`config.mk`:
```
export PLATFORM = asap7
export DESIGN_NAME = manchester_decoder
export DESIGN_NICKNAME = d
export VERILOG_FILES = /design/src/rtl/manchester_decoder.sv
export SDC_FILE = /design/constraint.sdc
export NUM_CORES = 1
export LEC_CHECK = 0
export BUFFER_PORTS_ARGS = -buffer_cell BUFx4_ASAP7_75t_R
export CORE_ASPECT_RATIO = 2
export CORE_MARGIN = 0.5
export CORE_UTILIZATION = 45
export CORNER = BC
export DETAILED_ROUTE_END_ITERATION = 10
export PLACE_DENSITY = 0.68
export SLEW_MARGIN = 20
export SYNTH_ARGS = -nofsm -noshare
export SYNTH_HDL_FRONTEND = slang
export SYNTH_SLANG_ARGS = --single-unit
```
`constraint.sdc`:
```
# times in ps, capacitances in fF
create_clock -name clk -period 630 [get_ports clk]
set_input_delay 31.5 -clock clk [delete_from_list [all_inputs] [get_ports clk]]
set_output_delay 31.5 -clock clk [all_outputs]
set_load 2 [all_outputs]
```
`src/rtl/manchester_decoder.sv`:
```
// ---------------------------------------------------------------------------
// ManchesterDecoder
//   Receive side of the Manchester line.  It oversamples the asynchronous
//   line and its frame qualifier and recovers SEQ_LENGTH-bit words, MSB
//   first.  A '1' is sent high->low and a '0' low->high.  The idle line is 0.
//
// Ports
//   clk        oversampling clock, the only clock
//   rst        synchronous active-high reset
//   din        Manchester line (asynchronous)
//   din_en     frame qualifier (asynchronous), high for the whole frame
//   dout       last good word, held until the next good frame
//   dout_valid one-cycle pulse when dout is updated
//   err        one-cycle pulse on a code violation or an early din_en drop
//   busy       high while a frame is being decoded
// ---------------------------------------------------------------------------
module manchester_decoder #(
    parameter int SEQ_LENGTH = 8,
    parameter int HALF_BIT   = 4
) (
    input  logic                  clk,
    input  logic                  rst,
    input  logic                  din,
    input  logic                  din_en,
    output logic [SEQ_LENGTH-1:0] dout,
    output logic                  dout_valid,
    output logic                  err,
    output logic                  busy
);

    localparam int CW = (HALF_BIT > 1) ? $clog2(HALF_BIT) : 1;
    localparam int BW = $clog2(SEQ_LENGTH + 1);

    localparam logic [CW-1:0] L_MID     = CW'(HALF_BIT / 2);
    localparam logic [CW-1:0] L_LAST    = CW'(HALF_BIT - 1);
    localparam logic [CW-1:0] L_LATE    = CW'(HALF_BIT - HALF_BIT / 4);
    localparam logic [CW-1:0] L_EARLY   = CW'(HALF_BIT / 4);
    localparam logic [BW-1:0] L_LASTBIT = BW'(SEQ_LENGTH - 1);

    typedef enum logic [1:0] {
        IDLE,
        FIRST,
        SECOND,
        WAIT_LOW
    } state_t;

    logic                  r_dinMeta, r_dinSync, r_dinPrev;
    logic                  r_enMeta, r_enSync, r_enPrev;
    state_t                r_state;
    logic [CW-1:0]         r_cnt;
    logic [BW-1:0]         r_bitCnt;
    logic                  r_b0;
    logic [SEQ_LENGTH-1:0] r_shreg;
    logic [SEQ_LENGTH-1:0] r_dout;
    logic                  r_doutValid;
    logic                  r_err;
    logic                  r_busy;

    state_t                w_stateNext;
    logic [CW-1:0]         w_cntNext;
    logic [BW-1:0]         w_bitCntNext;
    logic                  w_b0Next;
    logic [SEQ_LENGTH-1:0] w_shregNext;
    logic [SEQ_LENGTH-1:0] w_doutNext;
    logic                  w_validNext;
    logic                  w_errNext;
    logic                  w_enRise;
    logic                  w_dinEdge;
    logic                  w_lastSample;
    logic [SEQ_LENGTH-1:0] w_shifted;

    // Edge detection works on the synchronised samples against the previous
    // synchronised sample, never on the raw asynchronous pins.
    assign w_enRise     = r_enSync & ~r_enPrev;
    assign w_dinEdge    = r_dinSync ^ r_dinPrev;
    assign w_lastSample = (r_cnt == L_MID) && (r_bitCnt == L_LASTBIT);
    assign w_shifted    = {r_shreg[SEQ_LENGTH-2:0], r_b0};

    // Two-flop synchronisers plus all state and output registers.  Outputs
    // are registered so the pulses come out one clock after the decision.
    always_ff @(posedge clk) begin
        if (rst) begin
            r_dinMeta   <= 1'b0;
            r_dinSync   <= 1'b0;
            r_dinPrev   <= 1'b0;
            r_enMeta    <= 1'b0;
            r_enSync    <= 1'b0;
            r_enPrev    <= 1'b0;
            r_state     <= IDLE;
            r_cnt       <= '0;
            r_bitCnt    <= '0;
            r_b0        <= 1'b0;
            r_shreg     <= '0;
            r_dout      <= '0;
            r_doutValid <= 1'b0;
            r_err       <= 1'b0;
            r_busy      <= 1'b0;
        end else begin
            r_dinMeta   <= din;
            r_dinSync   <= r_dinMeta;
            r_dinPrev   <= r_dinSync;
            r_enMeta    <= din_en;
            r_enSync    <= r_enMeta;
            r_enPrev    <= r_enSync;
            r_state     <= w_stateNext;
            r_cnt       <= w_cntNext;
            r_bitCnt    <= w_bitCntNext;
            r_b0        <= w_b0Next;
            r_shreg     <= w_shregNext;
            r_dout      <= w_doutNext;
            r_doutValid <= w_validNext;
            r_err       <= w_errNext;
            r_busy      <= (w_stateNext == FIRST) || (w_stateNext == SECOND);
        end
    end

    // Next-state logic.  A mid-bit edge seen late in FIRST or early in
    // SECOND re-centres the phase counter as if that cycle were SECOND cnt=0,
    // which absorbs up to a quarter half-bit of timing error per bit.  The
    // enable check in SECOND lets the final b1 sample win over a coincident
    // din_en drop so that frame still counts as good.
    always_comb begin
        w_stateNext  = r_state;
        w_cntNext    = r_cnt;
        w_bitCntNext = r_bitCnt;
        w_b0Next     = r_b0;
        w_shregNext  = r_shreg;
        w_doutNext   = r_dout;
        w_validNext  = 1'b0;
        w_errNext    = 1'b0;
        case (r_state)
            IDLE: begin
                if (w_enRise) begin
                    w_stateNext  = FIRST;
                    w_cntNext    = CW'(1);
                    w_bitCntNext = '0;
                end
            end
            FIRST: begin
                if (!r_enSync) begin
                    w_errNext   = 1'b1;
                    w_stateNext = IDLE;
                    w_cntNext   = '0;
                end else if (w_dinEdge && (r_cnt >= L_LATE)) begin
                    w_stateNext = SECOND;
                    w_cntNext   = CW'(1);
                end else begin
                    if (r_cnt == L_MID) begin
                        w_b0Next = r_dinSync;
                    end
                    if (r_cnt == L_LAST) begin
                        w_stateNext = SECOND;
                        w_cntNext   = '0;
                    end else begin
                        w_cntNext = r_cnt + 1'b1;
                    end
                end
            end
            SECOND: begin
                if (!r_enSync && !w_lastSample) begin
                    w_errNext   = 1'b1;
                    w_stateNext = IDLE;
                    w_cntNext   = '0;
                end else if (r_cnt == L_MID) begin
                    if (r_dinSync == r_b0) begin
                        w_errNext   = 1'b1;
                        w_stateNext = WAIT_LOW;
                        w_cntNext   = '0;
                    end else begin
                        w_shregNext  = w_shifted;
                        w_bitCntNext = r_bitCnt + 1'b1;
                        if (r_bitCnt == L_LASTBIT) begin
                            w_doutNext  = w_shifted;
                            w_validNext = 1'b1;
                            w_stateNext = WAIT_LOW;
                            w_cntNext   = '0;
                        end else begin
                            w_cntNext = r_cnt + 1'b1;
                        end
                    end
                end else if (w_dinEdge && (r_cnt < L_EARLY)) begin
                    w_cntNext = CW'(1);
                end else if (r_cnt == L_LAST) begin
                    w_stateNext = FIRST;
                    w_cntNext   = '0;
                end else begin
                    w_cntNext = r_cnt + 1'b1;
                end
            end
            WAIT_LOW: begin
                if (!r_enSync) begin
                    w_stateNext = IDLE;
                    w_cntNext   = '0;
                end
            end
            default: begin
                w_stateNext = IDLE;
                w_cntNext   = '0;
            end
        endcase
    end

    assign dout       = r_dout;
    assign dout_valid = r_doutValid;
    assign err        = r_err;
    assign busy       = r_busy;

endmodule

```
==> impl_metrics.py, run 1 <==
metrics = {
    "routing": {
        "wl_m2_um": 127,
        "detail_route.first_pass.iterations": 2,
        "initialDrtViolationCount": 45,
        "via_per_inst": 5.69,
        "route.detailed.drc": 0,
        "wl_m4_um": 13,
        "drt_wl_total_um": 391,
        "vias": 1536,
        "routedWlPerCell_um": 1.45,
        "dr_wl_m3_um": 236,
        "ant_nets": 0,
    },
    "critical_path": {
        "crit_arrival_ps": 252,
        "end_kind": "flop",
        "startpoint_type": "flop",
        "crit_required_ps": 661,
        "reg2reg_slack_ps": 409,
        "path_class": "reg2reg",
        "critPathMaxFanout": 17,
        "worstRegToRegCells": 6,
    },
    "cells_and_area": {
        "layout_common_cells": "DFFHQNx1 (33), INVx1 (30), AO21x1 (18)",
        "final_core_util_pct": 54.5,
        "final_common_cell": "DFFHQNx1",
        "fin_nets": 199,
        "diodes": 0,
        "drive_gt1_share_pct": 31.6,
        "syn_to_final_growth_pct": 17.7,
        "nFillCells": 265,
    },
    "grt": {
        "grt_pass1_vias": 1503,
        "grtUsageTotal_pct": 7.74,
        "grt-ovfl-total": 0,
        "grt_pass1_wl_um": 641,
        "grt_max_degree": 24,
    },
    "clock_tree": {
        "path_clk_slew_ps": 25,
        "cts_tree": "built",
        "cts_buffers": 5,
        "clock_sinks": 33,
        "cts_resized": 0,
        "cts.htree.levels": 2,
        "hold_buffers": 0,
        "clk_path_buf_depth": 2,
        "cts_root_buf": "BUFx2",
        "clk_latency_ps": 39,
        "postCtsSetupBuffers": 0,
    },
    "floorplanning": {
        "die_y_um": 11.2,
        "placementRows": 37,
        "initial_core_util_pct": 46.3,
        "die_area_um2": 67.9,
        "die_w_um": 6.08,
        "io_pins": 15,
        "core_area_um2": 50.2,
    },
    "power_and_ir_drop": {
        "p_per_area_nw_per_um2": 6200,
        "ir_drop_v": 0.00380,
        "p_leak_uw": 0.0176,
        "power.total_uw": 170,
    },
    "sta": {
        "period_share_pct": 35.1,
        "setup_viol": 0,
        "finalHoldViolations": 0,
        "skew_ps": 3.24,
        "finalMaxSlewViolations": 0,
        "finalCriticalPeriod_ps": 221,
        "worstMarginPinSlew_ps": 98.1,
        "setup-tns-final_ps": 0,
        "rsz0062_at_grt": "no",
        "fmax_ghz": 4.52,
        "relSlewSlack_pct": 69.3,
    },
    "synthesis": {
        "syn-instance-count": 183,
        "synth-seq-cells": 33,
        "synth-simple-area-share_pct": 22.0,
        "syn_area_per_cell_um2": 0.127,
        "ys_seq_area_share_pct": 41.4,
        "synthAdderAreaFrac_pct": 0,
        "synth_cell_types": 29,
        "synth_comb_area_leader": "compound AO/OA/AOI/OAI gates",
        "synth-xor-area-share_pct": 2.76,
        "syn_area_um2": 23.2,
        "synthesis.nets": 187,
        "synth-compound-area-share_pct": 25.0,
        "yosysWarningCount": 1,
    },
    "run_status": {
        "status": "completed",
    },
    "place": {
        "io_buffers": 14,
        "dpl.hpwl_um": 301,
        "gp_congestion": 0.497,
    },
    "worst_hold_path": {
        "hp-class": "in2reg",
        "whs_path_depth": 2,
    },
    "run": {
        "maxCapViolCount": 0,
    },
}
[critical path, cell delays in order (launching register included)]
cell and delay [ps]:
DFFHQNx1 52, OR3x1 30, OR4x1 35, OA21x2 27, NOR3x2 29, AND3x1 23, AO221x2 16
[worst paths after layout]
check | start | end
min | din_en | r_enMeta
max | r_bitCnt[0] | r_bitCnt[3]
max reg2reg | r_bitCnt[0] | r_bitCnt[3]
min reg2reg | r_enMeta | r_enSync
[Yosys cell counts]
master	number	area share, %
AND2x2	7	2.6
AND3x1	8	3.0
AND4x1	1	0.44
AND5x1	1	0.50
AO21x1	18	6.8
AO221x2	1	0.69
AO32x1	1	0.50
AOI211x1	1	0.75
AOI21x1	5	2.5
BUFx2	7	2.2
BUFx3	1	0.38
BUFx6f	1	0.63
DFFHQNx1	33	41
INVx1	30	5.6
NAND2x1	11	4.1
NOR2x1	10	3.8
NOR3x2	1	1.3
OA211x2	16	8.0
OA21x2	6	2.6
OA22x2	1	0.63
OA31x2	1	0.94
OAI21x1	3	1.5
OR2x2	1	0.38
OR2x4	1	0.50
OR2x6	1	0.75
OR3x1	10	3.8
OR4x1	2	0.88
XNOR2x2	2	1.4
XOR2x2	2	1.4
[metal layers]
metal | part of all wire, % | global-route usage, % | vias up
M7 | 0 | 0 | -
M6 | 0 | 0 | 0
M5 | 3.6 | 3.42 | 0
M4 | 3.3 | 2.01 | 15
M3 | 60 | 18.5 | 51
M2 | 32 | 12.9 | 834
M1 | - | - | 636
[state kept, by name, indices dropped and copies added (netlist names), 2 cells and up]
signal / flops
dout: 8
r_state: 2
r_cnt: 2
r_shreg: 7
r_bitCnt: 4
[logic make-up after synthesis]
kind of cell,after synthesis
and+or+nand+nor,54
DFF,33
AOI/OAI and AO/OA,53
xor gates and xnor gates,4
buffers and inverters,39
[where the power goes]
part	internal [uW]	switching [uW]	leakage [uW]
Clock	53.1	28.9	0.00113
Combinational	3.14	3.84	0.0111
Sequential	79.3	1.43	0.00542
[area by class of cell]
type	count	area [um2]	area share (%)
multi-input combinational	111	11.6	42.3
sequential	33	9.62	35.2
tap	74	2.16	7.89
timing repair buffer	14	1.43	5.22
inverter	30	1.31	4.80
clock buffer	8	1.27	4.64
[through the flow]
| step | cell area, um2 | setup slack [ps] | instances | hold WS [ps] |
|---|---|---|---|---|
| detailed placement | 26.1 | 410 | 262 | 33.3 |
| global placement | 26.1 | 413 | 262 | 33.1 |
| finish | 27.4 | 409 | 270 | 8.14 |
| global route | 27.4 | 402 | 270 | 5.30 |
| floorplan | 23.2 | 421 | 183 | 26.8 |
| CTS | 27.4 | 411 | 270 | 6.93 |
Power figures use the tool's default switching activity.
==> run 2, diff against run 1 <==
==> constraint.sdc (replaced) <==
# times in ps, capacitances in fF
create_clock -name clk -period 210 [get_ports clk]
set_input_delay 10.5 -clock clk [delete_from_list [all_inputs] [get_ports clk]]
set_output_delay 10.5 -clock clk [all_outputs]
set_load 2 [all_outputs]
==> run 2 against run 1 <==
- register-to-register slack got worse by 400 ps
- power increased to 2.7 times the previous value
- first-iteration DRC count decreased by 33%
- design area increased by 4.7%
- wire length increased by 6.6%
- critical path type unchanged
- highest routed layer unchanged
==> impl_metrics.py, run 2 (synthesis gave the netlist of run 1 again) <==
metrics = {
    "critical_path": {
        "startpoint_type": "flop",
        "crit_arrival_ps": 233,
        "crit_required_ps": 238,
        "reg2reg_slack_ps": 5,
        "crit_path_start": "r_bitCnt[1]",
        "worstRegToRegCells": 6,
        "path_class": "reg2reg",
        "reg2reg_to": "r_bitCnt[2]",
        "end_kind": "flop",
        "r2r-start": "r_bitCnt[1]",
        "critPathMaxFanout": 4,
        "worstSetupEndpoint": "r_bitCnt[2]",
    },
    "clock_tree": {
        "path_clk_slew_ps": 21,
        "clk_path_buf_depth": 2,
        "clk_latency_ps": 37,
        "clock_sinks": 33,
        "cts_tree": "built",
        "cts.htree.levels": 2,
        "cts_root_buf": "BUFx2",
        "cts_buffers": 5,
    },
    "sta": {
        "period_share_pct": 97.6,
        "relSlewSlack_pct": 84.4,
        "rsz0062_at_grt": "no",
        "skew_ps": 3.08,
        "fmax_ghz": 4.88,
        "finalHoldViolations": 0,
        "fin_ws_ps": 5.00,
        "worstMarginPinSlew_ps": 49.8,
        "setup_viol": 0,
        "finalCriticalPeriod_ps": 205,
        "finalMaxSlewViolations": 0,
    },
    "floorplanning": {
        "core_area_um2": 50.2,
        "die_w_um": 6.08,
        "die_y_um": 11.2,
        "placementRows": 37,
        "die_area_um2": 67.9,
        "io_pins": 15,
        "initial_core_util_pct": 46.3,
    },
    "grt": {
        "grt_max_degree": 20,
        "grt-ovfl-total": 0,
        "grt_pass1_vias": 1641,
        "grtUsageTotal_pct": 8.30,
        "grt_pass1_wl_um": 695,
    },
    "routing": {
        "initialDrtViolationCount": 30,
        "detail_route.first_pass.iterations": 2,
        "ant_nets": 0,
        "routedWlPerCell_um": 1.44,
        "via_per_inst": 5.62,
        "vias": 1625,
        "drt_wl_total_um": 417,
        "route.detailed.drc": 0,
    },
    "cells_and_area": {
        "final_common_cell": "DFFHQNx1",
        "largest_reg_flops": 8,
        "seqCellArea_um2": 9.62,
        "syn_to_final_growth_pct": 23.2,
        "drive_gt1_share_pct": 37.7,
        "layout_common_cells": "DFFHQNx1 (33), INVx1 (30), AO21x1 (18)",
        "fin_nets": 218,
        "nFillCells": 277,
        "multiInputGateArea_um2": 11.6,
        "fin_cells": 289,
        "design_area_um2": 28.6,
        "diodes": 0,
    },
    "worst_hold_path": {
        "hp-class": "in2reg",
    },
    "place": {
        "dpl.hpwl_um": 327,
        "pre_cts_ws_ps": -5.33,
        "place_inst": 275,
        "io_buffers": 14,
        "place_area_um2": 27.3,
        "gp_congestion": 0.534,
    },
    "power_and_ir_drop": {
        "p_leak_uw": 0.0193,
        "p_per_area_nw_per_um2": 15800,
        "ir_drop_v": 0.00696,
        "power.total_uw": 452,
    },
    "run": {
        "maxCapViolCount": 0,
    },
    "run_status": {
        "status": "completed",
    },
}
==> run 2: per-stage QoR <==
stage                     hold WS, ps  util [%]  setup TNS (ps)
after floorplan                  5.76         -               0
after global placement           30.1      54.4           -15.0
after detailed placement         30.2      54.4           -38.4
after CTS                        2.84      57.1               0
after global routing             3.05      57.1               0
final                            3.90      57.1               0
==> run 2: worst max-delay path: stages, from the launching register on <==
cell,delay [ps]
DFFHQNx1,41
OR3x1,27
OR4x1,35
OA21x2,27
OR3x1,27
OR4x1,30
AOI21x1,10
==> run 2: timing repair <==
item | 4_1_cts | 5_1_grt
endpoints found under the hold margin | 13 | 0
endpoints found under the setup margin | 4 | 0
hold buffers | 5 | 0
setup buffers | 1 | 0
gates resized for setup | 0 | 0
==> run 2: worst min-delay path by stage <==
| stage | start | to | cells past startpoint |
|---|---|---|---|
| after CTS | rst | r_bitCnt[2] | 3 |
| after global routing | rst | r_bitCnt[2] | 3 |
| after floorplan | rst | r_cnt[0] | 1 |
| after global placement | din_en | r_enMeta | 2 |
| after detailed placement | din_en | r_enMeta | 2 |
| final | rst | r_bitCnt[2] | 3 |
==> run 2: power breakdown <==
part / total, uW / switching, uW / internal (uW)
logic: 27.8 / 14.5 / 13.2
registers: 241 / 2.70 / 238
clock network: 183 / 81.5 / 102
total: 452 / 98.7 / 353
==> run 2: metal layers <==
| metal | track usage (%) | wire length [um] |
|---|---|---|
| M7 | 0 | 0 |
| M6 | 0 | 0 |
| M5 | 2.81 | 12 |
| M4 | 1.81 | 20 |
| M3 | 20.7 | 255 |
| M2 | 13.9 | 128 |
==> run 2: final cells by class <==
cell class	count	share of cell area, %
Multi-Input combinational cell	111	40.4
Timing Repair Buffer	33	10.7
Inverter	30	4.58
Sequential cell	33	33.6
Tap cell	74	7.54
Clock buffer	8	3.16
==> run 3, diff against run 2 <==
--- a/config.mk
+++ b/config.mk
@@ -6,6 +6,7 @@
 export NUM_CORES = 1
 export LEC_CHECK = 0
 export BUFFER_PORTS_ARGS = -buffer_cell BUFx4_ASAP7_75t_R
+export CAP_MARGIN = 10
 export CORE_ASPECT_RATIO = 2
 export CORE_MARGIN = 0.5
 export CORE_UTILIZATION = 45
==> constraint.sdc (replaced) <==
# times in ps, capacitances in fF
create_clock -name clk -period 210 [get_ports clk]
set_input_delay 42 -clock clk [delete_from_list [all_inputs] [get_ports clk]]
set_output_delay 42 -clock clk [all_outputs]
set_load 2 [all_outputs]
==> run 3 against run 2 <==
- worst hold slack improved by 16 ps
- worst setup slack worse by 2.5 ps
- clock power down 26%
- sequential power is essentially flat
- critical endpoint unchanged
- largest cell class unchanged
==> impl_metrics.py, run 3 (synthesis gave the netlist of run 1 again) <==
metrics = {
    "sta": {
        "relSlewSlack_pct": 84.6,
        "setup_viol": 0,
        "finalMaxSlewViolations": 0,
        "worstMarginPinSlew_ps": 49.3,
        "rsz0062_at_grt": "yes",
        "fin_ws_ps": 2.45,
        "fmax_ghz": 4.82,
        "finalCriticalPeriod_ps": 208,
        "skew_ps": 3.58,
        "hold_ws_ps": 20.0,
        "period_share_pct": 98.8,
        "finalHoldViolations": 0,
    },
    "critical_path": {
        "path_buf_inv": 0,
        "cp_slowest_cell": "DFFHQNx1",
        "critPathMaxFanout": 4,
        "crit_required_ps": 237,
        "crit_family": "simple AND/OR/NAND/NOR gates",
        "path_cells": "OR3x1, OR4x1, OA21x2, OR3x1, OR4x1, AOI21x1",
        "crit_arrival_ps": 235,
        "cp.depth": 6,
        "crit_path_max_incr_delay_ps": 48,
        "worstRegToRegCells": 6,
        "end_kind": "flop",
        "startpoint_type": "flop",
        "path_class": "reg2reg",
    },
    "routing": {
        "vias": 1553,
        "initialDrtViolationCount": 31,
        "ant_nets": 0,
        "route.detailed.drc": 0,
        "wl_m4_um": 14,
        "routedWlPerCell_um": 1.43,
        "via_per_inst": 5.47,
        "dr_wl_m3_um": 257,
        "detail_route.first_pass.iterations": 4,
        "wl_m2_um": 121,
        "drt_wl_total_um": 407,
    },
    "floorplanning": {
        "placementRows": 37,
        "die_w_um": 6.08,
        "die_area_um2": 67.9,
        "core_area_um2": 50.2,
        "io_pins": 15,
        "die_y_um": 11.2,
        "initial_core_util_pct": 46.3,
    },
    "place": {
        "place_area_um2": 27.2,
        "gp_congestion": 0.515,
        "pre_cts_ws_ps": -6.11,
        "place_inst": 274,
        "dpl.hpwl_um": 329,
        "io_buffers": 14,
    },
    "power_and_ir_drop": {
        "sequentialPowerShare_pct": 59.9,
        "ir_drop_v": 0.00631,
        "p_leak_uw": 0.0188,
        "p_sw_share_pct": 24.8,
        "p_per_area_nw_per_um2": 14300,
        "internal-power_uw": 302,
        "p_sw_uw": 99.7,
        "clkPwrFrac_pct": 33.8,
        "combinationalPowerShare_pct": 6.3,
    },
    "cells_and_area": {
        "fin_nets": 213,
        "layout_common_cells": "DFFHQNx1 (33), INVx1 (30), AO21x1 (18)",
        "syn_to_final_growth_pct": 20.4,
        "diodes": 0,
        "drive_gt1_share_pct": 36.2,
        "fin_cells": 284,
        "final_core_util_pct": 55.8,
        "final_common_cell": "DFFHQNx1",
        "design_area_um2": 28.0,
        "largest_reg_flops": 8,
    },
    "clock_tree": {
        "cts_buffers": 5,
        "cts_root_buf": "BUFx2",
        "cts_tree": "built",
        "path_clk_slew_ps": 24,
        "cts.htree.levels": 2,
        "cts_resized": 0,
        "clock_sinks": 33,
        "clk_path_buf_depth": 2,
        "clk_latency_ps": 38,
    },
    "grt": {
        "grt-ovfl-total": 0,
        "grt_pass1_vias": 1630,
        "grt_pass1_wl_um": 680,
        "grtUsageTotal_pct": 8.21,
        "grt_max_degree": 20,
    },
    "worst_hold_path": {
        "whs_path_depth": 2,
        "hp-class": "in2reg",
    },
    "run": {
        "maxCapViolCount": 0,
    },
    "run_status": {
        "status": "completed",
    },
}
[run 3: layer usage]
metal	vias up	track usage (%)	part of all wire, %
M1	664	-	-
M2	826	12.3	30
M3	48	21.3	63
M4	15	1.88	3.4
M5	0	2.93	3.2
M6	0	0	0
M7	-	0	0
[run 3: worst paths after layout]
path,start,endpoint,slack [ps]
hold / removal,din_en,r_enMeta,20
hold reg to reg,r_enMeta,r_enSync,34
setup reg to reg,r_bitCnt[1],r_bitCnt[2],2
setup / recovery,r_bitCnt[1],r_bitCnt[2],2
[run 3: layout make-up]
type,count,area [um2]
fillers,282,22.2
multi-input cells,111,11.6
flip-flops and latches,33,9.62
repair buffers,28,2.71
well taps,74,2.16
inverters,30,1.31
clock buffers,7,0.554
clock inverters,1,0.0729
[run 3: worst reg2reg max path: stages, from the launching register on]
cell,delay (ps)
DFFHQNx1,48
OR3x1,27
OR4x1,31
OA21x2,27
OR3x1,27
OR4x1,27
AOI21x1,10
[run 3: power groups by stage]
stage / registers [uW] / logic, uW / clock network [uW]
3_5_place_dp: 250 / 25.4 / 0
2_1_floorplan: 249 / 20.9 / 0
3_3_place_gp: 250 / 25.2 / 0
4_1_cts: 241 / 25.5 / 137
5_1_grt: 241 / 26.5 / 144
6_report: 241 / 25.4 / 135
[run 3: what timing repair did]
item / 4_1_cts / 5_1_grt
hold buffers: 0 / 0
setup endpoints to repair: 9 / 13
setup buffers: 1 / 1
pin swaps: 5 / 1
[run 3: stage by stage]
stage	power [uW]	setup TNS, ps
finish	401	0
CTS	403	0
global route	411	-1.89
detailed placement	276	-53.0
global placement	275	-17.8
floorplan	270	0
